===== src/rtl/pwm_capture.sv =====
// rtl/pwm_capture.sv - PWM high-time / period capture with stuck-line and overflow flags.
module pwm_capture #(
  parameter int WIDTH       = 16,
  parameter int SYNC_STAGES = 2,
  parameter int TIMEOUT     = 1000
) (
  input  logic             pwm_clk,
  input  logic             pwm_reset,
  input  logic             pwm_en,
  input  logic             pwm_in,
  output logic [WIDTH-1:0] cap_high,
  output logic [WIDTH-1:0] cap_period,
  output logic             cap_valid,
  output logic             cap_stuck,
  output logic             cap_level,
  output logic             cap_ovf
);

  typedef enum logic {IDLE, MEAS} state_t;

  localparam logic [WIDTH-1:0] MAX_CNT = '1;
  localparam logic [WIDTH-1:0] TO_CNT  = WIDTH'(TIMEOUT);

  state_t                 state_q, state_d;
  logic [SYNC_STAGES-1:0] sync;
  logic                   s, s_d, rise, fall;
  logic                   rise_q, fall_q, lvl_q;
  logic [WIDTH-1:0]       cnt, age, hi_lat;
  logic                   ovf_int, stuck_done;
  logic                   pub_meas, pub_stuck;

  assign s    = sync[SYNC_STAGES-1];
  assign rise = s & ~s_d;
  assign fall = ~s & s_d;

  // Edge strobes are registered once more; the FSM works on rise_q/fall_q and lvl_q.
  always_ff @(posedge pwm_clk) begin
    if (pwm_reset) begin
      sync   <= '0;
      s_d    <= 1'b0;
      rise_q <= 1'b0;
      fall_q <= 1'b0;
      lvl_q  <= 1'b0;
    end else begin
      sync   <= {sync[SYNC_STAGES-2:0], pwm_in};
      s_d    <= s;
      rise_q <= rise;
      fall_q <= fall;
      lvl_q  <= s;
    end
  end

  always_comb begin
    state_d   = state_q;
    pub_meas  = 1'b0;
    pub_stuck = 1'b0;
    if (!pwm_en) begin
      state_d = IDLE;
    end else begin
      case (state_q)
        IDLE: begin
          if (rise_q)
            state_d = MEAS;
          else if (!fall_q && age == TO_CNT && !stuck_done)
            pub_stuck = 1'b1;
        end
        MEAS: begin
          // An edge always beats the timeout: the line is demonstrably toggling.
          if (rise_q) begin
            pub_meas = 1'b1;
          end else if (!fall_q && age == TO_CNT) begin
            pub_stuck = 1'b1;
            state_d   = IDLE;
          end
        end
        default: state_d = IDLE;
      endcase
    end
  end

  always_ff @(posedge pwm_clk) begin
    if (pwm_reset) begin
      state_q    <= IDLE;
      cnt        <= '0;
      age        <= '0;
      hi_lat     <= '0;
      ovf_int    <= 1'b0;
      stuck_done <= 1'b0;
      cap_high   <= '0;
      cap_period <= '0;
      cap_valid  <= 1'b0;
      cap_stuck  <= 1'b0;
      cap_level  <= 1'b0;
      cap_ovf    <= 1'b0;
    end else begin
      state_q   <= state_d;
      cap_valid <= 1'b0;
      if (!pwm_en) begin
        cnt        <= '0;
        age        <= '0;
        hi_lat     <= '0;
        ovf_int    <= 1'b0;
        stuck_done <= 1'b0;
      end else begin
        if (rise_q || fall_q)
          age <= '0;
        else if (age != TO_CNT)
          age <= age + 1'b1;

        if (rise_q || fall_q)
          stuck_done <= 1'b0;
        else if (pub_stuck)
          stuck_done <= 1'b1;

        if (rise_q) begin
          cnt     <= {{(WIDTH-1){1'b0}}, 1'b1};
          ovf_int <= 1'b0;
        end else if (state_q == MEAS) begin
          if (cnt == MAX_CNT)
            ovf_int <= 1'b1;
          else
            cnt <= cnt + 1'b1;
        end

        if (fall_q && state_q == MEAS)
          hi_lat <= cnt;

        if (pub_meas) begin
          cap_high   <= hi_lat;
          cap_period <= cnt;
          cap_ovf    <= ovf_int;
          cap_stuck  <= 1'b0;
          cap_valid  <= 1'b1;
        end else if (pub_stuck) begin
          cap_high   <= lvl_q ? MAX_CNT : '0;
          cap_period <= '0;
          cap_ovf    <= 1'b0;
          cap_stuck  <= 1'b1;
          cap_level  <= lvl_q;
          cap_valid  <= 1'b1;
        end
      end
    end
  end

endmodule


===== config.mk =====
export PLATFORM = ihp-sg13g2
export DESIGN_NAME = pwm_capture
export DESIGN_NICKNAME = d
export VERILOG_FILES = /design/src/rtl/pwm_capture.sv
export SDC_FILE = /design/constraint.sdc
export NUM_CORES = 1
export LEC_CHECK = 0
export BUFFER_PORTS_ARGS = -buffer_cell sg13g2_buf_2
export CORE_MARGIN = 20
export CORE_UTILIZATION = 63
export CTS_CLUSTER_SIZE = 6
export DETAILED_ROUTE_END_ITERATION = 10
export GPL_TIMING_DRIVEN = 0
export PLACE_DENSITY_LB_ADDON = 0.05
export SLEW_MARGIN = 20
export SYNTH_ARGS = -nofsm -noshare
export SYNTH_HDL_FRONTEND = slang
export SYNTH_SLANG_ARGS = --single-unit

===== constraint.sdc =====
create_clock -name pwm_clk -period 2.6 [get_ports pwm_clk]
set_clock_uncertainty 0.2 [all_clocks]
set_input_delay 0 -clock pwm_clk [delete_from_list [all_inputs] [get_ports pwm_clk]]
set_output_delay 0 -clock pwm_clk [all_outputs]
set_load 0.02 [all_outputs]

==> metrics.txt, run 1 <==
Compound-Gate Fraction of Synth Area=between 10% and 20%; minimum clock period=1.983 ns; DRC=0; Comb pwr share=about 2%; die area=22950 sq um; CP Capture Type=flip-flop; hold_sp=pwm_reset; syn_area_per_cell=18.25 sq um; setup TNS=0 ns; most frequent cells in the layout=dfrbpq_1 (92), tiehi (92), a21oi_1 (63); CP startpoint=age[10]; crit-path cells=nor4_2, nand4_1, nor4_2, buf_8, buf_1, a21oi_2, a21oi_2; routability congestion estimate=around 0.50; CP max stage cell=nor4_2; Well Taps=0; global route overflow=0; Sinks on Clock Net=92; CTS clk-pin slew, worst paths=0.03 ns; Die X=151.5 um; CP Capture Point=cap_high[3]; status=complete, but fails checks; Post-DRT Antenna Nets=0; stages on the worst setup path=7; max_slew headroom=84.04%; Core ar.=about 12000 sq um; Min-Delay Path Depth=3; maxcap violations=0; post_cts resized=0; data required time of the worst path=2.61 ns; VDD IR max=approximately 4.3 mV; crit share post-route=76.28%; type of origin of the critical path=flip-flop; static leakage=0.1970 uW; Metal3 wire length=5360 um; Post-CTS Hold Buffers=5; Unique masters post-synth=30; design internal power=2402 uW; Initial Utilization=66.73%; GRT Util Overall=under 10%; pin count of the biggest net entering global routing=17; clock tree buffer depth=2; CTS Root Cell=buf_4; Sw Pwr=384.8 uW; Metal2 WL=8116 um; reg2reg start=age[10]; RSZ-0062 raised after global routing=false; Ant. Diodes=0; CP delay by family, top=simple AND/OR/NAND/NOR gates; Yosys reg bits=92; Final setup viols=0; critical-path maximum fanout=8; FF-to-FF End=cap_high[3]; critical path arrival=1.99 ns; DRT iter0 DRCs=approximately 200; Post-synth top flop=dfrbpq_1; failing checks=max-fanout violations; post-synthesis simple-gate area fraction=22.06%; CP Buf/Inv Count=2; DPL Wire Length=about 11000 um; row cnt=28; Max stage delay on crit path=0.40 ns; max-fanout violation count=1; Clk pwr share=29.2%; register area share after synthesis=57.55%; Setup Fix Bufs, Post-CTS=0; share of cells above drive strength 1=15.65%; max frequency=a little over 500 MHz; I/O pin count=40; Die Ht=151.5 um; routed wire length=13940 um; final hold vios=0; clock buffer count from CTS=17; Syn-to-layout area delta=21.32%; worst r2r path cells=7; max-slew violation count=0; TritonCTS clock tree=built; reg-to-reg setup timing slack=slightly above 0.6 ns; Pwr Density=293.4 nW/um^2; sequential power share=between 60% and 70%; global-route wire length before repair=22370 um; # nets final=609; Tightest Hold Check Type=in -> reg; post-synthesis mux area share=0%; DRT Pass-1 Iters=4; critical setup path kind=reg -> reg; main combinational cell family by area after synthesis=simple AND/OR/NAND/NOR gates; port bufs=39; Via density=5.626; routed via count=~3.4k; fillers=461; antenna violations before repair=0; Worst-Margin Slew=around 0.40 ns; Sw Ratio=13.81%; XOR/XNOR Fraction of Synth Area=3.522%; total of warnings raised by yosys=1; synthesized instance count=429; Clock Latency Late Sink=around 0.34 ns; WL/cell=roughly 23 um; vias in the first global route=3481; Final Total Pwr=2787 uW; area of the mapped netlist=7831 sq um; Routed Metal4 length=453 um; H-tree depth=4
-- worst register-to-register path, delay by kind of cell (launching register included) --
kind / cells / stage delay (ns)
AOI/OAI and AO/OA: 2 / 0.17
buffers and inverters: 2 / 0.39
DFF: 1 / 0.23
and+or+nand+nor: 3 / 0.86
-- layer usage --
metal   track usage [%]  share of wire [%]  vias to the layer above
Metal1                -                  -                     1812
Metal2            23.39                 58                     1522
Metal3            11.70                 38                       79
Metal4           0.3750                3.3                        2
Metal5                0              0.036                        -
-- metrics by stage --
stage               area, sq um  setup WS [ns]  hold WS (ns)  util [%]  instances
global placement           8845         0.9027      -0.04774     75.37        559
CTS                        9500         0.6087      0.003723     80.95        607
floorplan                  8491          1.164       -0.1398         -        520
finish                     9500         0.6168       0.01511     80.95        607
detailed placement         9005         0.6380      -0.04467     76.73        581
global route               9500         0.4917       0.01626     80.95        607
-- sequential cells by signal, indices dropped and copies added (netlist names) --
register / count
cap_period: 16
cap_high: 16
ovf_int: 1
rise_q: 1
fall_q: 1
hi_lat: 16
stuck_done: 1
lvl_q: 1
age: 16
sync: 2
cap_stuck: 1
cap_valid: 1
cap_level: 1
state_q: 1
cap_ovf: 1
cnt: 16
-- logic make-up after synthesis --
kind of cell / count (synthesis)
AOI/OAI and AO/OA: 87
and+or+nand+nor: 195
xor gates and xnor gates: 19
other: 1
buffers and inverters: 35
DFF: 92
-- power groups by stage --
stage	registers [uW]	clock network, uW	logic (uW)
after floorplan	1940	0	33.5
after global placement	1940	0	42.0
after detailed placement	1940	0	46.4
after CTS	1920	819	51.4
after global routing	1920	866	61.6
final	1920	813	54.4
-- how the worst min path moves through the flow --
stage / slack, ns / end
6_report: 0.02 / lvl_q
5_1_grt: 0.02 / lvl_q
4_1_cts: 0.004 / lvl_q
3_5_place_dp: -0.04 / sync[0]
3_3_place_gp: -0.05 / sync[0]
2_1_floorplan: -0.14 / lvl_q
-- cells in the mapped netlist, types with 8 or more instances --
cell | n | area share [%]
a21oi_1 | 63 | 7.3
a21oi_2 | 20 | 3.7
and2_1 | 8 | 0.93
buf_1 | 14 | 1.3
buf_8 | 8 | 2.4
dfrbpq_1 | 92 | 58
nand2_1 | 62 | 5.7
nand3_1 | 41 | 4.7
nand4_1 | 9 | 1.3
nor2_1 | 31 | 2.9
nor3_1 | 15 | 1.7
xor2_1 | 12 | 2.2
-- layout make-up --
class | count | area [sq um] | share of cell area (%)
multi-input combinational | 301 | 2907 | 30.60
tie | 92 | 667.7 | 7.028
sequential | 92 | 4507 | 47.44
clock buffer | 17 | 391.9 | 4.125
timing repair buffer | 66 | 595.1 | 6.264
clock inverter | 4 | 21.77 | 0.2292
buffer | 28 | 372.0 | 3.915
inverter | 7 | 38.10 | 0.4011
(Power assumes the default switching activity.)
==> run 2, diff against run 1 <==
Settings changed: CORE_UTILIZATION 63 to 53.
Clock period 2.6 ns to 1.6 ns, I/O delays scaled along.
==> run 2 against run 1 <==
- highest routed layer is now Metal4
- the run still ends with max-fanout violations unresolved
- sequential power rose by 62%
- clock-buffer cell count did not move
- critical endpoint is now cap_high[7]
- critical path type unchanged
- fmax rose by 32%
- via count fell by 1.1%
==> metrics.txt, run 2 (same netlist as run 1, synthesis figures left out) <==
routability congestion estimate=0.4742; routed via count=roughly 3.4k; H-tree depth=4; CTS Root Cell=buf_4; Max stage delay on crit path=0.22 ns; port bufs=39; area of the multi-input gates=slightly below 3000 sq um; CTS clk-pin slew, worst paths=0.03 ns; global route overflow=0; final hold slack=0.01193 ns; pin count of the biggest net entering global routing=17; Register Area=4521 sq um; crit share post-route=between 90 and 100%; max-fanout violation count=1; GRT Util Overall=7.332%; TritonCTS clock tree=built; CP max stage cell=dfrbpq_2; routed wire length=13670 um; Well Taps=0; most frequent cells in the layout=tiehi (92), dfrbpq_1 (84), a21oi_1 (63); status=complete, but fails checks; CP most frequent cell=buf_2; minimum clock period=1.506 ns; leading cell type in the layout, fill and taps excluded=tiehi; CP Capture Type=flip-flop; Sinks on Clock Net=92; global-route wire length before repair=around 22000 um; DPL Wire Length=10520 um; VDD IR max=7.941 mV; maxcap violations=0; final hold vios=0; Final Total Pwr=4517 uW; Clock Latency Late Sink=around 0.33 ns; DRT iter0 DRCs=177; Post-DRT Antenna Nets=0; fillers=689; Worst-Margin Slew=between 0.2 and 0.3 ns; Via density=about 5.4; clock tree buffer depth=2; Final setup viols=0; antenna violations before repair=0; setup TNS=0 ns; failing checks=max-fanout violations; WL/cell=22.02 um; Ant. Diodes=0; Die X=161.6 um; Pwr Density=465.9 nW/um^2; share of cells above drive strength 1=19.16%; type of origin of the critical path=flip-flop; row cnt=31; critical path arrival=about 1.5 ns; clock buffer count from CTS=17; crit-path cells=nor4_2, nand4_1, buf_2, buf_2, nor4_2, buf_8, buf_2, a21oi_2, a21oi_2; critical-path maximum fanout=6; Syn-to-layout area delta=23.82%; DRC=0; critical setup path kind=reg -> reg; die area=between 20000 and 30000 sq um; data required time of the worst path=1.61 ns; static leakage=0.3294 uW; vias in the first global route=around 3.4k; max-slew violation count=0; DRT Pass-1 Iters=4; Die Ht=161.6 um; # nets final=623; Tightest Hold Check Type=in -> reg; Initial Utilization=55.25%; max frequency=approximately 660 MHz; max_slew headroom=89.39%; I/O pin count=40; Core ar.=about 14000 sq um
run 2: changes by cell type in the layout (fill, tap and decap cells not counted), sizes merged:
cell and change:
buf +14
run 2: critical path: cells and delay by family (launching register included):
kind	cells	cell delay, ns
buffers and inverters	4	0.42
AOI/OAI and AO/OA	2	0.11
and+or+nand+nor	3	0.44
DFF	1	0.22
run 2: report_power, final:
group	internal (uW)	total [uW]	switching (uW)
sequential	3120	3120	4.86
clock	761	1310	544
combinational	27.3	89.6	62.2
run 2: layout make-up:
| class | instances | area share [%] |
|---|---|---|
| Clock inverter | 4 | 0.2246 |
| Clock buffer | 17 | 4.042 |
| Sequential cell | 92 | 46.63 |
| Tie cell | 92 | 6.886 |
| Timing Repair Buffer | 82 | 8.009 |
| Buffer | 26 | 3.668 |
| Multi-Input combinational cell | 301 | 30.15 |
| Inverter | 7 | 0.3930 |
run 2: metal layers:
metal	share of wire (%)	global-route usage, %	routed length [um]
Metal2	58	19.86	7896
Metal3	40	10.55	5530
Metal4	1.8	0.05240	245
Metal5	0	0	0
run 2: repair_timing:
item	4_1_cts	5_1_grt
endpoints found under the hold margin	40	0
pin swaps	6	9
resized for setup	4	21
setup endpoints to repair	49	55
hold buffers	5	0
setup buffers	9	7
run 2: through the flow:
| stage | utilization [%] | std cells | setup WS [ns] | instance area (sq um) |
|---|---|---|---|---|
| after floorplan | - | 520 | 0.1639 | 8491 |
| after global placement | 62.40 | 559 | -0.1341 | 8845 |
| after detailed placement | 63.53 | 581 | -0.3916 | 9005 |
| after CTS | 67.60 | 615 | 0.001906 | 9582 |
| after global routing | 68.41 | 621 | -0.008186 | 9696 |
| final | 68.41 | 621 | 0.09397 | 9696 |
run 2: final timing paths:
check | startpoint | end | slack, ns | cells after the start
min reg2reg | sync[1] | fall_q | 0.07 | 1
max | age[0] | cap_high[7] | 0.09 | 9
max reg2reg | age[0] | cap_high[7] | 0.09 | 9
min | pwm_reset | lvl_q | 0.01 | 3
